**config.mk**
```make
export PLATFORM = asap7
export DESIGN_NAME = oled_layer_arbiter_flat
export DESIGN_NICKNAME = d
export VERILOG_FILES = /design/src/rtl/oled_layer_arbiter_if.sv /design/src/rtl/oled_layer_arbiter.sv /design/src/flat_wrapper.sv
export SDC_FILE = /design/constraint.sdc
export NUM_CORES = 1
export LEC_CHECK = 0
export ABC_AREA = 1
export ABC_CLOCK_PERIOD_IN_PS = 1020
export BUFFER_PORTS_ARGS = -buffer_cell BUFx2_ASAP7_75t_R
export CAP_MARGIN = 20
export CORE_UTILIZATION = 43
export CORNER = TC
export CTS_BUF_LIST = BUFx4_ASAP7_75t_R BUFx8_ASAP7_75t_R
export DETAILED_ROUTE_END_ITERATION = 6
export HOLD_SLACK_MARGIN = 5.0
export PLACE_DENSITY = 0.67
export SYNTH_ARGS = -nofsm -noshare
export SYNTH_HDL_FRONTEND = slang
export SYNTH_SLANG_ARGS = --single-unit
```
**constraint.sdc**
```tcl
# times in ps, capacitances in fF
create_clock -name clk -period 1020 [get_ports clk]
set_input_delay 51 -clock clk [delete_from_list [all_inputs] [get_ports clk]]
set_output_delay 51 -clock clk [all_outputs]
set_load 2 [all_outputs]
```
**src/rtl/oled_layer_arbiter_if.sv**
```systemverilog
// Bundles the oled pixel-request handshake, the two pixel-source ports and the
// requested overlay window of the layer arbiter.
interface oled_layer_arbiter_if;
  logic        read;
  logic [5:0]  row_idx;
  logic [6:0]  column_idx;
  logic [15:0] data_rgb;
  logic        ack;
  logic        read0;
  logic        read1;
  logic [5:0]  src_row_idx;
  logic [6:0]  src_column_idx;
  logic [15:0] data0;
  logic [15:0] data1;
  logic        ack0;
  logic        ack1;
  logic [6:0]  win_x;
  logic [5:0]  win_y;
  logic        win_en;
  logic        frame_done;
  logic        timeout_flag;

  modport slave (
    input  read, row_idx, column_idx, data0, data1, ack0, ack1, win_x, win_y, win_en,
    output data_rgb, ack, read0, read1, src_row_idx, src_column_idx, frame_done, timeout_flag
  );

  modport master (
    output read, row_idx, column_idx, data0, data1, ack0, ack1, win_x, win_y, win_en,
    input  data_rgb, ack, read0, read1, src_row_idx, src_column_idx, frame_done, timeout_flag
  );
endinterface

```
**src/rtl/oled_layer_arbiter.sv**
```systemverilog
// Steers each oled pixel read to the background or overlay source, returns the
// reply, and substitutes a fallback colour when the selected source times out.
module oled_layer_arbiter #(
  parameter int          WIDTH    = 96,
  parameter int          HEIGHT   = 64,
  parameter int          WIN_W    = 16,
  parameter int          WIN_H    = 16,
  parameter int          TIMEOUT  = 15,
  parameter logic [15:0] FALLBACK = 16'hF81F
) (
  input logic             clk,
  input logic             reset,
  oled_layer_arbiter_if.slave bus
);
  localparam int CW = $clog2(TIMEOUT) + 1;
  localparam logic [0:0] S_IDLE = 1'b0;
  localparam logic [0:0] S_WAIT = 1'b1;

  logic [0:0]    state_q, state_d;
  logic          sel_q, sel_d;
  logic          last_q, last_d;
  logic [CW-1:0] cnt_q, cnt_d;
  logic [6:0]    ax_q, ax_d;
  logic [5:0]    ay_q, ay_d;
  logic          aen_q, aen_d;
  logic [15:0]   data_q, data_d;
  logic          ack_q, ack_d;
  logic          read0_q, read0_d;
  logic          read1_q, read1_d;
  logic          frame_q, frame_d;
  logic          tflag_q, tflag_d;
  logic [5:0]    srow_q, srow_d;
  logic [6:0]    scol_q, scol_d;

  logic          first_px_s;
  logic [6:0]    cur_x_s;
  logic [5:0]    cur_y_s;
  logic          cur_en_s;
  logic [7:0]    col8_s, row8_s, x8_s, y8_s;
  logic          hit_s;
  logic          sel_ack_s;
  logic [15:0]   sel_data_s;

  // The frame's first pixel tests against the live window inputs; the rest use the latched copy.
  assign first_px_s = (bus.row_idx == 6'd0) && (bus.column_idx == 7'd0);
  assign cur_x_s    = first_px_s ? bus.win_x  : ax_q;
  assign cur_y_s    = first_px_s ? bus.win_y  : ay_q;
  assign cur_en_s   = first_px_s ? bus.win_en : aen_q;
  assign col8_s     = {1'b0, bus.column_idx};
  assign row8_s     = {2'b00, bus.row_idx};
  assign x8_s       = {1'b0, cur_x_s};
  assign y8_s       = {2'b00, cur_y_s};
  assign hit_s      = cur_en_s && (col8_s >= x8_s) && (col8_s < x8_s + 8'(WIN_W)) &&
                      (row8_s >= y8_s) && (row8_s < y8_s + 8'(WIN_H));
  assign sel_ack_s  = sel_q ? bus.ack1  : bus.ack0;
  assign sel_data_s = sel_q ? bus.data1 : bus.data0;

  // Next-state logic for the request/wait handshake.
  always_comb begin
    state_d = state_q;
    sel_d   = sel_q;
    last_d  = last_q;
    cnt_d   = cnt_q;
    ax_d    = ax_q;
    ay_d    = ay_q;
    aen_d   = aen_q;
    data_d  = data_q;
    ack_d   = 1'b0;
    read0_d = 1'b0;
    read1_d = 1'b0;
    frame_d = 1'b0;
    tflag_d = tflag_q;
    srow_d  = srow_q;
    scol_d  = scol_q;
    case (state_q)
      S_IDLE: begin
        if (bus.read) begin
          state_d = S_WAIT;
          cnt_d   = '0;
          sel_d   = hit_s;
          last_d  = (bus.row_idx == 6'(HEIGHT - 1)) && (bus.column_idx == 7'(WIDTH - 1));
          read0_d = ~hit_s;
          read1_d = hit_s;
          if (hit_s) begin
            srow_d = bus.row_idx - cur_y_s;
            scol_d = bus.column_idx - cur_x_s;
          end else begin
            srow_d = bus.row_idx;
            scol_d = bus.column_idx;
          end
          if (first_px_s) begin
            ax_d  = bus.win_x;
            ay_d  = bus.win_y;
            aen_d = bus.win_en;
          end else begin
            aen_d = aen_q;
          end
        end else begin
          state_d = S_IDLE;
        end
      end
      S_WAIT: begin
        if (sel_ack_s) begin
          state_d = S_IDLE;
          data_d  = sel_data_s;
          ack_d   = 1'b1;
          frame_d = last_q;
        end else if (cnt_q == CW'(TIMEOUT - 1)) begin
          state_d = S_IDLE;
          data_d  = FALLBACK;
          ack_d   = 1'b1;
          frame_d = last_q;
          tflag_d = 1'b1;
        end else begin
          cnt_d = cnt_q + CW'(1);
        end
      end
      default: begin
        state_d = S_IDLE;
      end
    endcase
  end

  // State and output registers with synchronous reset.
  always_ff @(posedge clk) begin
    if (reset) begin
      state_q <= S_IDLE;
      sel_q   <= 1'b0;
      last_q  <= 1'b0;
      cnt_q   <= '0;
      ax_q    <= 7'd0;
      ay_q    <= 6'd0;
      aen_q   <= 1'b0;
      data_q  <= 16'd0;
      ack_q   <= 1'b0;
      read0_q <= 1'b0;
      read1_q <= 1'b0;
      frame_q <= 1'b0;
      tflag_q <= 1'b0;
      srow_q  <= 6'd0;
      scol_q  <= 7'd0;
    end else begin
      state_q <= state_d;
      sel_q   <= sel_d;
      last_q  <= last_d;
      cnt_q   <= cnt_d;
      ax_q    <= ax_d;
      ay_q    <= ay_d;
      aen_q   <= aen_d;
      data_q  <= data_d;
      ack_q   <= ack_d;
      read0_q <= read0_d;
      read1_q <= read1_d;
      frame_q <= frame_d;
      tflag_q <= tflag_d;
      srow_q  <= srow_d;
      scol_q  <= scol_d;
    end
  end

  assign bus.data_rgb       = data_q;
  assign bus.ack            = ack_q;
  assign bus.read0          = read0_q;
  assign bus.read1          = read1_q;
  assign bus.src_row_idx    = srow_q;
  assign bus.src_column_idx = scol_q;
  assign bus.frame_done     = frame_q;
  assign bus.timeout_flag   = tflag_q;
endmodule
```
**src/flat_wrapper.sv**
```systemverilog
// flat-port wrapper written by rule: the top's interface ports become plain ports
module oled_layer_arbiter_flat 
#(
  parameter int          WIDTH    = 96,
  parameter int          HEIGHT   = 64,
  parameter int          WIN_W    = 16,
  parameter int          WIN_H    = 16,
  parameter int          TIMEOUT  = 15,
  parameter logic [15:0] FALLBACK = 16'hF81F
)
  (clk, reset, bus_read, bus_row_idx, bus_column_idx, bus_data0, bus_data1, bus_ack0, bus_ack1, bus_win_x, bus_win_y, bus_win_en, bus_data_rgb, bus_ack, bus_read0, bus_read1, bus_src_row_idx, bus_src_column_idx, bus_frame_done, bus_timeout_flag);
  oled_layer_arbiter_if bus_i ();
  input logic clk;
  input logic reset;
  input wire logic [$bits(bus_i.read)-1:0] bus_read;
  input wire logic [$bits(bus_i.row_idx)-1:0] bus_row_idx;
  input wire logic [$bits(bus_i.column_idx)-1:0] bus_column_idx;
  input wire logic [$bits(bus_i.data0)-1:0] bus_data0;
  input wire logic [$bits(bus_i.data1)-1:0] bus_data1;
  input wire logic [$bits(bus_i.ack0)-1:0] bus_ack0;
  input wire logic [$bits(bus_i.ack1)-1:0] bus_ack1;
  input wire logic [$bits(bus_i.win_x)-1:0] bus_win_x;
  input wire logic [$bits(bus_i.win_y)-1:0] bus_win_y;
  input wire logic [$bits(bus_i.win_en)-1:0] bus_win_en;
  output wire logic [$bits(bus_i.data_rgb)-1:0] bus_data_rgb;
  output wire logic [$bits(bus_i.ack)-1:0] bus_ack;
  output wire logic [$bits(bus_i.read0)-1:0] bus_read0;
  output wire logic [$bits(bus_i.read1)-1:0] bus_read1;
  output wire logic [$bits(bus_i.src_row_idx)-1:0] bus_src_row_idx;
  output wire logic [$bits(bus_i.src_column_idx)-1:0] bus_src_column_idx;
  output wire logic [$bits(bus_i.frame_done)-1:0] bus_frame_done;
  output wire logic [$bits(bus_i.timeout_flag)-1:0] bus_timeout_flag;
  assign bus_i.read = bus_read;
  assign bus_i.row_idx = bus_row_idx;
  assign bus_i.column_idx = bus_column_idx;
  assign bus_i.data0 = bus_data0;
  assign bus_i.data1 = bus_data1;
  assign bus_i.ack0 = bus_ack0;
  assign bus_i.ack1 = bus_ack1;
  assign bus_i.win_x = bus_win_x;
  assign bus_i.win_y = bus_win_y;
  assign bus_i.win_en = bus_win_en;
  assign bus_data_rgb = bus_i.data_rgb;
  assign bus_ack = bus_i.ack;
  assign bus_read0 = bus_i.read0;
  assign bus_read1 = bus_i.read1;
  assign bus_src_row_idx = bus_i.src_row_idx;
  assign bus_src_column_idx = bus_i.src_column_idx;
  assign bus_frame_done = bus_i.frame_done;
  assign bus_timeout_flag = bus_i.timeout_flag;
  oled_layer_arbiter #(.WIDTH(WIDTH), .HEIGHT(HEIGHT), .WIN_W(WIN_W), .WIN_H(WIN_H), .TIMEOUT(TIMEOUT), .FALLBACK(FALLBACK)) u_core (.clk(clk), .reset(reset), .bus(bus_i));
endmodule
```
# --- Word-level counts from Yosys, hierarchy flattened ---
# Cells that the tools add are included.
word_totals:
  reg_bits: 56
  inputBits: 64
  output_inout_bits: 34
op_classes:
  n_eq_ne: 6
  n_reduce_logical: 15
  bitwise_logic: 4
  n_addsub: 5
  n_mux: 21
  n_lt_le_gt_ge: 4
op_table:
  columns: ["operator", "n"]
  rows:
  - ["16-bit two-way mux", 3]
  - ["5-bit two-way mux", 3]
  - ["7-bit two-way mux", 2]
  - ["6-bit two-way mux", 2]
  - ["5-bit case mux with 2 select lines", 1]
  - ["1-bit two-way mux", 9]
  - ["7-bit by 5-bit adder with 8-bit output, second input constant", 1]
  - ["6-bit by 8-bit less-than comparator with 1-bit output", 1]
  - ["7-bit by 8-bit less-than comparator with 1-bit output", 1]
  - ["6-bit by 5-bit adder with 7-bit output, second input constant", 1]
  - ["7-bit == test, second input constant", 1]
  - ["7-bit greater-or-equal comparator", 1]
  - ["7-bit zero test", 1]
  - ["7-bit subtractor", 1]
  - ["6-bit == test, second input constant", 1]
  - ["6-bit greater-or-equal comparator", 1]
  - ["1-bit logical AND", 6]
  - ["6-bit zero test", 1]
  - ["2-bit != test, second input constant", 3]
  - ["3-bit AND reduction", 2]
  - ["6-bit subtractor", 1]
  - ["5-bit by 1-bit adder with 5-bit output, second input constant", 1]
  - ["5-bit by 4-bit == test with 1-bit output, second input constant", 1]
  - ["1-bit NOT", 4]
  - ["other kinds (5)", 6]

# --- Logic depth before layout (Yosys ltp) ---
# Gate-level depths: netlist (run 1).
logic_depth:
  ltp_word: 9
  ltp_mapped: 22

# --- Least setup slack after synthesis (run 1) ---
# Ideal clock, no wire load.
synth_timing:
  path_kind: "input to register"
  start: "input port bus_row_idx[2]"
  end: "register u_core.scol_q[2], in the netlist u_core.bus.src_column_idx[2]"
  t_arrival_ps: 488.1
  n_path_buf: 3
  stages: 22
  required_ps: 999.7
  setup_ps: 20.3
  slack_ps: 511.6
  path_cell_list: "BUFx6f > NOR2x2 > AND2x2 > NAND2x2 > NOR2x2 > INVx4 > NOR2x1 > AO21x1 > BUFx2 > AO22x1 > OAI22x1 > FAx1 > OAI21x1 > NAND2x1 > NAND2x1 > NOR2x1 > NAND2x1 > NOR2x1 > AOI21x1 > BUFx6f > NAND2x1 > NAND2x2"
synth_between:
  elab_chain_cells: 9
  elab_cells_between_ends: 17
  classes_between: "add/sub: 3; order compare: 4; mux: 4; reduce/logical: 6"
synth_rtl:
  columns: ["element", "line_no", "text"]
  rows:
  - ["start, declared", "flat_wrapper.sv:16", "input wire logic [$bits(bus_i.row_idx)-1:0] bus_row_idx;"]
  - ["6-bit zero test", "oled_layer_arbiter.sv:45", "assign first_px_s = (bus.row_idx == 6'd0) && (bus.column_idx == 7'd0);"]
  - ["1-bit logical AND", "oled_layer_arbiter.sv:45", null]
  - ["7-bit two-way mux", null, null]
  - ["7-bit by 5-bit adder with 8-bit output or 7-bit greater-or-equal comparator (tied branches)", "oled_layer_arbiter.sv:53", "assign hit_s = cur_en_s && (col8_s >= x8_s) && (col8_s < x8_s + 8'(WIN_W)) &&"]
  - ["7-bit by 8-bit less-than comparator with 1-bit output or 1-bit logical AND (tied branches)", "oled_layer_arbiter.sv:53", null]
  - ["1-bit logical AND (2 in a row)", "oled_layer_arbiter.sv:53", null]
  - ["1-bit logical AND", "oled_layer_arbiter.sv:54", "(row8_s >= y8_s) && (row8_s < y8_s + 8'(WIN_H));"]
  - ["7-bit two-way mux (*)", "oled_layer_arbiter.sv:84", "if (hit_s) begin"]
  - ["end signal, assigned", "oled_layer_arbiter.sv:157", "scol_q <= scol_d;"]
  - ["end, declared", "oled_layer_arbiter.sv:33", "logic [6:0] scol_q, scol_d;"]
# Mark *: on every way between the ends. The rest lies on a longest branch, timed or not.
# A chain may end at the register's enable or synchronous reset.

# --- Worst setup path in the final report (run 1) ---
layout_timing:
  start: "input port bus_row_idx[5]"
  end: "register u_core.scol_q[3], in the netlist u_core.bus.src_column_idx[3]"
# Same word-level chain as after synthesis.

==> results of run 1 <==
[how the worst min path moves through the flow]
stage	end	from	slack, ps
after global placement	u_core.ay_q[2]	u_core.ay_q[2]	53
after CTS	u_core.aen_q	bus_win_en	11
after detailed placement	u_core.ax_q[2]	u_core.ax_q[2]	53
after global routing	u_core.aen_q	bus_win_en	11
after floorplan	u_core.ay_q[2]	u_core.ay_q[2]	51
final	u_core.aen_q	bus_win_en	14
[area by class of cell]
cell class	count	area (µm²)
multi-input combinational	308	33.5
sequential	56	16.3
fill	693	61.0
timing repair buffer	98	7.14
clock inverter	3	0.481
inverter	81	3.63
clock buffer	5	0.510
tap	82	2.39
[Yosys cell counts (all sizes together)]
| master | n | share of area |
|---|---|---|
| AND4 | 2 | 0.0037 |
| NAND2 | 43 | 0.080 |
| OR2 | 2 | 0.0032 |
| INV | 81 | 0.066 |
| AOI21 | 25 | 0.053 |
| NOR2 | 40 | 0.070 |
| OR3 | 11 | 0.017 |
| DFFHQN | 56 | 0.30 |
| AND2 | 37 | 0.059 |
| FA | 4 | 0.015 |
| OAI22 | 9 | 0.024 |
| NOR3 | 4 | 0.014 |
| XNOR2 | 2 | 0.0058 |
| AND5 | 2 | 0.0042 |
| OA21 | 13 | 0.024 |
| AND3 | 15 | 0.024 |
| AO32 | 4 | 0.0084 |
| AO21 | 36 | 0.058 |
| BUF | 19 | 0.033 |
| NAND3 | 12 | 0.040 |
| OAI21 | 24 | 0.051 |
| OA211 | 13 | 0.027 |
| OR4 | 1 | 0.0018 |
| AO22 | 4 | 0.0095 |
| XOR2 | 5 | 0.015 |
[cells by family (layout without fill, tap and decap cells)]
kind of cell	after synthesis	after routing	share of synthesized area
and+or+nand+nor	169	169	0.316
AOI/OAI and AO/OA	128	128	0.255
buffers and inverters	100	187	0.0989
DFF	56	56	0.296
xor gates and xnor gates	7	7	0.0203
adders and majority gates	4	4	0.0148
[report_power, final]
part           internal (mW)  total (mW)  leakage [nW]  switching, mW
clock network         0.0106      0.0330         0.901         0.0224
logic                 0.0123      0.0279          41.6         0.0156
registers             0.0674      0.0685          12.4        0.00116
[flip-flops by register name (all words and copies together) (netlist names), 5 cells and up]
name	count
u_core.bus.data_rgb	16
u_core.ax_q	7
u_core.bus.src_column_idx	7
u_core.ay_q	6
u_core.bus.src_row_idx	6
u_core.cnt_q	5
[stage by stage]
stage | utilization | worst slack [ps] | total power, mW | hold WS [ps] | cells
finish | 0.512 | 508 | 0.129 | 14.0 | 633
global route | 0.512 | 490 | 0.134 | 11.2 | 633
CTS | 0.512 | 512 | 0.130 | 11.1 | 633
detailed placement | 0.503 | 442 | 0.0994 | 53.0 | 624
global placement | 0.503 | 452 | 0.0992 | 53.2 | 624
floorplan | - | 512 | 0.0909 | 51.4 | 464
[per-layer routing]
| layer | vias to the layer above | global-route usage | part of all wire |
|---|---|---|---|
| M6 | 0 | 0 | 0 |
| M3 | 245 | 0.155 | 0.47 |
| M2 | 2131 | 0.182 | 0.40 |
| M5 | 0 | 0.0348 | 0.056 |
| M1 | 1668 | - | - |
| M4 | 67 | 0.0248 | 0.080 |
| M7 | - | 0 | 0 |
[worst min-delay path, cell delays in order]
cell and delay, ps:
BUFx2_ASAP7_75t_R 16, OAI21x1_ASAP7_75t_R 16, OAI22x1_ASAP7_75t_R 9
==> flow_summary_export.csv, run 1 <==
group,metric,value,unit
clock_network,cts-htree-levels,2,
sta,setup_violators_final,0,
route,vias_per_cell,6.49,
clock_network,cts.repair_timing.setup_buffer_count,0,
critical_path,ff2ff_path_depth,6,
cells_and_area,layout_commonest_cell,"BUFx2_ASAP7_75t_R",
critical_path,critical_path_cell_count,21,
critical_path,arrival,561,ps
synth,synth_cell_area,55.3,µm²
route,detail_route.wirelength.m2,453,µm
sta,final_min_period_over_clock_period,0.502,
critical_path,path_max_fanout,12,
global_route,globalRouteOverflowTotal,0,
placement,gp_routability_congestion,0.546,
cells_and_area,antenna-diode-count,0,
critical_path,max_stage_delay_cell_worst_path,"AOI21x1_ASAP7_75t_R",
floorplanning,die_area,178,µm²
placement,dpl-instance-area,62.9,µm²
critical_path,endpoint_kind,"flip-flop",
placement,numPortBuffers,97,
critical_path,crit_family,"simple AND/OR/NAND/NOR gates",
power,cellPowerDensity,2020,nW/µm²
route,routedWlPerCell,1.81,µm
sta,timing.final.crit_period,512,ps
sta,clock.fmax,1950,MHz
clock_network,cts_max_path_buffers,2,
sta,worst_slew_pin_slew,152,ps
global_route,grt_use_total,0.0806,
hold_path,whs_path_depth,3,
sta,timing.final.hold_violations,0,
critical_path,timing.critical_path.to,"u_core.bus.src_column_idx[3]",
synth,synth.yosys.seq_area_share,0.296,
critical_path,crit_path_max_incr_delay,55,ps
cells_and_area,final_design_area_no_fill,63.9,µm²
route,detailroute.wirelength.m4,92,µm
route,drc,0,
cells_and_area,nets,618,
sta,rsz0062_at_grt,"false",
global_route,grt_start_max_net_pins,25,
critical_path,crit_buf_inv,2,
floorplanning,initial_core_util,0.442,
clock_network,cts_buffers,5,
job,drv_cap,0,
cells_and_area,syn2layout_area_growth,15.7,%
route,route.m3.wl,536,µm
route,dr_total_vias,4111,
critical_path,reg2reg_from,"u_core.sel_q",
synth,yosys_register_bits,56,
hold_path,worst_hold_path_type,"primary input to flip-flop",
critical_path,crit-reg2reg-capture,"u_core.bus.data_rgb[2]",
sta,number_of_max_slew_violations_in_the_final_report,0,
synth,synth_warnings,1,
power,p_leak,54.9,nW
clock_network,cts_root_buf,"BUFx4_ASAP7_75t_R",
global_route,wire_length_of_the_first_global_routing_pass,1.84,mm
floorplanning,placement_rows,41,
power,max-vdd-ir-drop,1.16,mV
clock_network,tritoncts_num_sinks,56,
synth,synth_area_per_cell,0.119,µm²
clock_network,cts_repair_resize_count,0,
critical_path,worstPathRequired,1068,ps
clock_network,cts_hold_buffers,1,
route,drt-pass1-iter-count,3,
route,ant_nets,0,
synth,post_synth_inst_count,464,
sta,timing.clock.skew,4.92,ps
sta,max_slew_margin,0.524,
critical_path,timing.reg2reg.setup_slack,594,ps
sta,final.setup.tns,0,ps
critical_path,cp-startpoint,"bus_row_idx[5]",
clock_network,path_clk_slew,31,ps
cells_and_area,layout.cells.most_common_list,"BUFx2_ASAP7_75t_R (98), INVx1_ASAP7_75t_R (78), DFFHQNx1_ASAP7_75t_R (56), AND2x2_ASAP7_75t_R (37), NOR2x1_ASAP7_75t_R (34)",
synth,syn_nets,532,
floorplanning,core_area,125,µm²
route,drt_first_iter_violations,73,
floorplanning,floorplan.io_pins,98,
cells_and_area,layout-drive-gt1-share,0.374,
global_route,grt_pass1_vias,3916,
run_status,result_of_the_run,"complete, no violations",
critical_path,path_cells,"BUFx2, NOR2x1, AND2x2, NAND2x2, NOR2x2, INVx4, NOR2x1, AO21x1, OR2x2, OA21x2, OAI22x1, FAx1, OAI21x1, NAND2x1, NAND2x1, NOR2x1, NAND2x1, NOR2x1, AOI21x1, NAND2x1, NAND2x2",
clock_network,tritoncts,"built",
floorplanning,die_y,13.3,µm
floorplanning,die_w,13.3,µm
placement,dp_hpwl,925,µm
critical_path,criticalPathCategory,"primary input to flip-flop",
clock_network,clk_latency,63,ps
critical_path,kind_of_launch_point_of_the_worst_setup_path,"primary input",
route,finalWirelength,1.15,mm
synth,ys_types,35,
No activity file was read; power rests on OpenSTA's default activity.
==> inputs of run 2 (changes only) <==
--- a/config.mk
+++ b/config.mk
@@ -5,8 +5,8 @@
 export SDC_FILE = /design/constraint.sdc
 export NUM_CORES = 1
 export LEC_CHECK = 0
-export ABC_AREA = 1
-export ABC_CLOCK_PERIOD_IN_PS = 1020
+export ABC_AREA = 0
+export ABC_CLOCK_PERIOD_IN_PS = 460
 export BUFFER_PORTS_ARGS = -buffer_cell BUFx2_ASAP7_75t_R
 export CAP_MARGIN = 20
 export CORE_UTILIZATION = 43
@@ -14,7 +14,7 @@
 export CTS_BUF_LIST = BUFx4_ASAP7_75t_R BUFx8_ASAP7_75t_R
 export DETAILED_ROUTE_END_ITERATION = 6
 export HOLD_SLACK_MARGIN = 5.0
-export PLACE_DENSITY = 0.67
+export PLACE_DENSITY = 0.7
 export SYNTH_ARGS = -nofsm -noshare
 export SYNTH_HDL_FRONTEND = slang
 export SYNTH_SLANG_ARGS = --single-unit
==> constraint.sdc (replaced) <==
# times in ps, capacitances in fF
create_clock -name clk -period 460 [get_ports clk]
set_input_delay 23 -clock clk [delete_from_list [all_inputs] [get_ports clk]]
set_output_delay 23 -clock clk [all_outputs]
set_load 2 [all_outputs]
==> flow_summary_export.csv, run 2 <==
group,metric,value,unit
clock_network,clk_latency,59,ps
power,p_leak,54.9,nW
critical_path,reg2reg_from,"u_core.ax_q[0]",
synth,synth_cell_area,49.0,µm²
critical_path,crit_path_max_incr_delay,50,ps
synth,synth_comb_area_leader,"compound AO/OA/AOI/OAI gates",
critical_path,cp-startpoint,"bus_row_idx[0]",
clock_network,cts_hold_buffers,18,
global_route,grt_pass1_vias,3868,
critical_path,path_cells,"BUFx2, OR4x1, NOR2x2, AND2x4, NAND2x1, OA21x2, OR2x2, MAJx2, INVx1, MAJx2, FAx1, INVx1, AOI21x1, AO32x1, AO21x1, OA211x2, NAND2x2, AO221x1",
placement,dp_hpwl,843,µm
critical_path,ff2ff_path_depth,13,
sta,timing.final.crit_period,431,ps
synth,synth.top_cell.area_share,0.333,
synth,synth_most_common_cell,"INVx1_ASAP7_75t_R",
cells_and_area,layout_commonest_cell,"BUFx2_ASAP7_75t_R",
clock_network,cts-htree-levels,2,
critical_path,arrival,477,ps
power,cellPowerDensity,4850,nW/µm²
route,finalWirelength,1.07,mm
critical_path,criticalPathCategory,"primary input to flip-flop",
synth,synthTopCellsByArea,"DFFHQNx1_ASAP7_75t_R (33%), INVx1_ASAP7_75t_R (6.9%), AND2x2_ASAP7_75t_R (5.0%), AO21x1_ASAP7_75t_R (4.6%), AO221x1_ASAP7_75t_R (4.5%)",
clock_network,path_clk_slew,30,ps
synth,yosys.area_share.xor_xnor,0.0196,
power,total_power,0.298,mW
sta,timing.clock.skew,4.76,ps
synth,syn_nets,479,
power,max-vdd-ir-drop,1.92,mV
synth,synth.cells.most_frequent,"INVx1_ASAP7_75t_R (77), DFFHQNx1_ASAP7_75t_R (56), AND2x2_ASAP7_75t_R (28), AO21x1_ASAP7_75t_R (26), NAND2x1_ASAP7_75t_R (22)",
global_route,globalRouteOverflowTotal,0,
floorplanning,die_area,161,µm²
synth,async_flop_share,0,
synth,area_share_of_fa_ha_maj_cells_after_synthesis,0.0274,
placement,gp_routability_congestion,0.543,
cells_and_area,layout.cells.most_common_list,"BUFx2_ASAP7_75t_R (115), INVx1_ASAP7_75t_R (77), DFFHQNx1_ASAP7_75t_R (56), BUFx3_ASAP7_75t_R (31), AND2x2_ASAP7_75t_R (27)",
route,drc,0,
synth,synth_simple_gate_area_share,0.243,
cells_and_area,largest_register_ffs,16,
clock_network,tritoncts_num_sinks,56,
floorplanning,die_y,12.7,µm
synth,post_synth_inst_count,411,
cells_and_area,antenna-diode-count,0,
critical_path,path_max_fanout,14,
sta,setup_violators_final,0,
route,vias_per_cell,6.37,
synth,synth_top_area_cell,"DFFHQNx1_ASAP7_75t_R",
route,ant_nets,0,
synth,yosys_register_bits,56,
synth,synth.yosys.seq_area_share,0.333,
sta,final_min_period_over_clock_period,0.937,
job,drv_cap,0,
critical_path,crit_family,"compound AO/OA/AOI/OAI gates",
critical_path,worstPathRequired,506,ps
synth,ys_types,38,
clock_network,cts.repair_timing.setup_buffer_count,0,
critical_path,crit_buf_inv,3,
cells_and_area,fill_cells,608,
floorplanning,placement_rows,39,
critical_path,max_stage_delay_cell_worst_path,"OA211x2_ASAP7_75t_R",
sta,clock.fmax,2320,MHz
global_route,grt_use_total,0.0822,
floorplanning,initial_core_util,0.437,
route,route.m3.wl,482,µm
sta,worst_slew_pin_slew,177,ps
route,highest_layer,"M5",
route,drt_first_iter_violations,85,
sta,timing.final.hold_violations,0,
run_status,result_of_the_run,"complete, no violations",
global_route,grt_start_max_net_pins,31,
cells_and_area,layout-drive-gt1-share,0.460,
synth,synth_area_per_cell,0.119,µm²
sta,whs,6.49,ps
clock_network,cts_repair_resize_count,0,
clock_network,cts_max_path_buffers,2,
sta,max_slew_margin,0.446,
sta,rsz0062_at_grt,"false",
floorplanning,core_area,112,µm²
floorplanning,die_w,12.7,µm
critical_path,kind_of_launch_point_of_the_worst_setup_path,"primary input",
placement,numPortBuffers,97,
synth,synth_warnings,1,
critical_path,timing.critical_path.to,"u_core.bus.src_row_idx[1]",
cells_and_area,nets,609,
sta,number_of_max_slew_violations_in_the_final_report,0,
route,dr_total_vias,3946,
route,drt-pass1-iter-count,4,
route,detail_route.wirelength.m2,447,µm
route,routedWlPerCell,1.72,µm
synth,synth_compound_gate_area_share,0.269,
global_route,wire_length_of_the_first_global_routing_pass,1.78,mm
clock_network,cts_buffers,5,
cells_and_area,syn2layout_area_growth,25.1,%
clock_network,cts_root_buf,"BUFx4_ASAP7_75t_R",
synth,yosys_most_used_dff,"DFFHQNx1_ASAP7_75t_R",
critical_path,timing.reg2reg.setup_slack,49,ps
critical_path,critical_path_cell_count,18,
hold_path,worst_hold_path_type,"primary input to flip-flop",
clock_network,tritoncts,"built",
critical_path,endpoint_kind,"flip-flop",
floorplanning,floorplan.io_pins,98,
critical_path,crit-reg2reg-capture,"u_core.bus.src_row_idx[2]",
route,detailroute.wirelength.m4,116,µm
## run 2: changes by cell type after synthesis, moves of 10 or more
cell                 before  now
NOR2x1_ASAP7_75t_R       34   14
AOI21x1_ASAP7_75t_R      25    6
AO221x1_ASAP7_75t_R       0   15
OR2x2_ASAP7_75t_R         2   17
NAND2x1_ASAP7_75t_R      32   22
## run 2: final cells by class
cell class,instances,area (µm²),area share
timing repair buffer,147,11.2,0.183
inverter,77,3.37,0.0549
sequential,56,16.3,0.266
tap,78,2.27,0.0371
clock inverter,2,0.146,0.00238
clock buffer,5,0.510,0.00833
multi-input combinational,254,27.4,0.447
## run 2: how the worst min path moves through the flow
| stage | from | to | depth (start not counted) |
|---|---|---|---|
| after floorplan | bus_row_idx[4] | u_core.bus.src_row_idx[4] | 1 |
| after global placement | bus_win_en | u_core.aen_q | 2 |
| after detailed placement | bus_win_en | u_core.aen_q | 2 |
| after CTS | bus_column_idx[4] | u_core.bus.src_column_idx[4] | 3 |
| after global routing | bus_column_idx[4] | u_core.bus.src_column_idx[4] | 3 |
| final | bus_column_idx[4] | u_core.bus.src_column_idx[4] | 3 |
## run 2: worst reg2reg max path: cells and delay by family, from the launching register on
family	cells	stage delay, ps
compound gates	5	137
flops	1	63
fa+ha+maj	3	83
buf+inv	2	50
simple gates	3	68
## run 2: layer usage
metal | track usage | up-vias
M1 | - | 1650
M2 | 0.198 | 2034
M3 | 0.161 | 233
M4 | 0.0265 | 29
M5 | 0.0155 | 0
M6 | 0 | 0
M7 | 0 | -
## run 2: through the flow
step	setup slack, ps	TNS [ps]	cells	util	instance area, µm²
global placement	-26.9	-312	594	0.530	59.3
floorplan	-33.6	-362	411	-	49.4
global route	15.6	0	619	0.547	61.3
detailed placement	-34.9	-427	594	0.530	59.3
finish	28.9	0	619	0.547	61.3
CTS	31.8	0	619	0.547	61.3
## run 2: cell families after synthesis
family,after synthesis
AOI/OAI and AO/OA,113
xor gates and xnor gates,6
adders and majority gates,8
buffers and inverters,101
DFF,56
and+or+nand+nor,127
## run 2: where the power goes
part,leakage (nW),switching [mW],internal [mW]
clock network,0.750,0.0441,0.0216
logic,41.7,0.0359,0.0405
registers,12.5,0.00372,0.152
total,54.9,0.0837,0.214
==> inputs of run 3 (changes only) <==
--- a/config.mk
+++ b/config.mk
@@ -13,7 +13,7 @@
 export CORNER = TC
 export CTS_BUF_LIST = BUFx4_ASAP7_75t_R BUFx8_ASAP7_75t_R
 export DETAILED_ROUTE_END_ITERATION = 6
-export HOLD_SLACK_MARGIN = 5.0
+export HOLD_SLACK_MARGIN = 15.0
 export PLACE_DENSITY = 0.7
 export SYNTH_ARGS = -nofsm -noshare
 export SYNTH_HDL_FRONTEND = slang
==> flow_summary_export.csv, run 3 (synthesis results as in run 2) <==
group,metric,value,unit
global_route,globalRouteOverflowTotal,0,
clock_network,cts-htree-levels,2,
job,drv_cap,0,
sta,worst_slew_pin_slew,178,ps
floorplanning,die_y,12.7,µm
placement,dpl-instance-area,59.3,µm²
placement,dp_hpwl,843,µm
cells_and_area,nets,616,
hold_path,min_from,"bus_data0[13]",
critical_path,arrival,497,ps
clock_network,cts_buffers,5,
sta,timing.clock.skew,4.93,ps
route,finalWirelength,1.08,mm
floorplanning,die_area,161,µm²
critical_path,ff2ff_path_depth,13,
cells_and_area,layout-drive-gt1-share,0.465,
route,drc,0,
global_route,wire_length_of_the_first_global_routing_pass,1.79,mm
cells_and_area,multi_input_area,27.5,µm²
sta,timing.final.hold_violations,0,
critical_path,reg2reg_from,"u_core.ay_q[0]",
power,p_leak,55.4,nW
global_route,grt_pass1_vias,3891,
sta,clock.fmax,2220,MHz
critical_path,criticalPathCategory,"primary input to flip-flop",
cells_and_area,register_area,16.3,µm²
global_route,grt_start_max_net_pins,31,
global_route,grt_use_total,0.0825,
floorplanning,initial_core_util,0.437,
route,drt-pass1-iter-count,4,
cells_and_area,layout.cells.most_common_list,"BUFx2_ASAP7_75t_R (121), INVx1_ASAP7_75t_R (77), DFFHQNx1_ASAP7_75t_R (56), BUFx3_ASAP7_75t_R (31), AND2x2_ASAP7_75t_R (27)",
sta,final_min_period_over_clock_period,0.981,
clock_network,clk_latency,60,ps
run_status,result_of_the_run,"complete, no violations",
critical_path,cp-startpoint,"bus_row_idx[4]",
clock_network,cts_root_buf,"BUFx4_ASAP7_75t_R",
cells_and_area,antenna-diode-count,0,
clock_network,cts_max_path_buffers,2,
clock_network,cts.repair_timing.setup_buffer_count,0,
critical_path,worstPathRequired,506,ps
critical_path,path_max_fanout,10,
placement,numPortBuffers,97,
floorplanning,core_area,112,µm²
hold_path,whs_path_depth,5,
route,ant_nets,0,
sta,final.setup.tns,0,ps
critical_path,endpoint_kind,"flip-flop",
power,cellPowerDensity,4830,nW/µm²
route,routedWlPerCell,1.73,µm
cells_and_area,layout_commonest_cell,"BUFx2_ASAP7_75t_R",
sta,max_slew_margin,0.444,
sta,timing.final.crit_period,451,ps
clock_network,cts_repair_resize_count,0,
route,dr_total_vias,3977,
sta,setup_violators_final,0,
clock_network,tritoncts_num_sinks,56,
hold_path,worst_hold_path_type,"primary input to flip-flop",
floorplanning,placement_rows,39,
hold_path,end_of_the_worst_hold_path,"u_core.bus.data_rgb[13]",
sta,number_of_max_slew_violations_in_the_final_report,0,
cells_and_area,final_design_area_no_fill,61.8,µm²
critical_path,timing.reg2reg.setup_slack,43,ps
power,max-vdd-ir-drop,1.92,mV
floorplanning,die_w,12.7,µm
placement,gp_routability_congestion,0.543,
clock_network,tritoncts,"built",
route,vias_per_cell,6.35,
critical_path,kind_of_launch_point_of_the_worst_setup_path,"primary input",
cells_and_area,syn2layout_area_growth,26.2,%
route,drt_first_iter_violations,98,
floorplanning,floorplan.io_pins,98,
clock_network,path_clk_slew,31,ps
cells_and_area,largest_register_ffs,16,
critical_path,crit-reg2reg-capture,"u_core.bus.src_column_idx[2]",
cells_and_area,fill_cells,601,
run 3: how the worst max path moves through the flow:
stage	end	slack [ps]	cells after the start
2_1_floorplan	u_core.bus.src_column_idx[0]	-34	21
3_3_place_gp	u_core.bus.src_row_idx[1]	-27	18
3_5_place_dp	u_core.bus.src_row_idx[1]	-35	18
4_1_cts	u_core.bus.src_row_idx[1]	15	19
5_1_grt	u_core.bus.src_column_idx[2]	-0.4	19
6_report	u_core.bus.src_column_idx[2]	9	19
run 3: cell type report:
cell class,instances,area share
multi-input cells,255,0.445
flip-flops and latches,56,0.264
repair buffers,153,0.189
inverters,77,0.0545
well taps,78,0.0368
clock buffers,5,0.00825
clock inverters,2,0.00236
run 3: worst max-delay path: stages:
cell,delay [ps]
BUFx2_ASAP7_75t_R,15
BUFx2_ASAP7_75t_R,19
OR4x1_ASAP7_75t_R,47
NOR2x2_ASAP7_75t_R,15
AND2x4_ASAP7_75t_R,28
NAND2x1_ASAP7_75t_R,11
OA21x2_ASAP7_75t_R,18
OR2x2_ASAP7_75t_R,25
MAJx2_ASAP7_75t_R,26
INVx1_ASAP7_75t_R,9
MAJx2_ASAP7_75t_R,25
FAx1_ASAP7_75t_R,19
INVx1_ASAP7_75t_R,22
AOI21x1_ASAP7_75t_R,11
AO32x1_ASAP7_75t_R,30
AO21x1_ASAP7_75t_R,21
OA211x2_ASAP7_75t_R,53
NAND2x1_ASAP7_75t_R,41
OA211x2_ASAP7_75t_R,38
run 3: metrics by stage:
step	worst slack, ps	instances	hold WS (ps)	power, mW	util
global placement	-26.9	594	52.3	0.235	0.530
global route	-0.368	626	16.4	0.309	0.552
detailed placement	-34.9	594	52.8	0.236	0.530
floorplan	-33.6	411	33.4	0.211	-
CTS	14.8	625	17.0	0.301	0.551
finish	8.71	626	16.5	0.299	0.552
run 3: timing repair:
action / in CTS / in global routing
hold buffers: 24 / 0
endpoints found under the hold margin: 23 / 0
endpoints found under the setup margin: 0 / 1
run 3: layer usage:
| layer | GRT usage | vias to the layer above | routed length (µm) |
|---|---|---|---|
| M6 | 0 | 0 | 0 |
| M4 | 0.0258 | 29 | 117 |
| M7 | 0 | - | 0 |
| M1 | - | 1665 | - |
| M5 | 0.0155 | 0 | 20 |
| M3 | 0.162 | 246 | 493 |
| M2 | 0.199 | 2037 | 452 |
run 3: power breakdown:
group	leakage (nW)	total (mW)	switching, mW	internal (mW)
Sequential	12.5	0.155	0.00374	0.152
Clock	0.750	0.0659	0.0443	0.0216
Combinational	42.2	0.0774	0.0362	0.0412
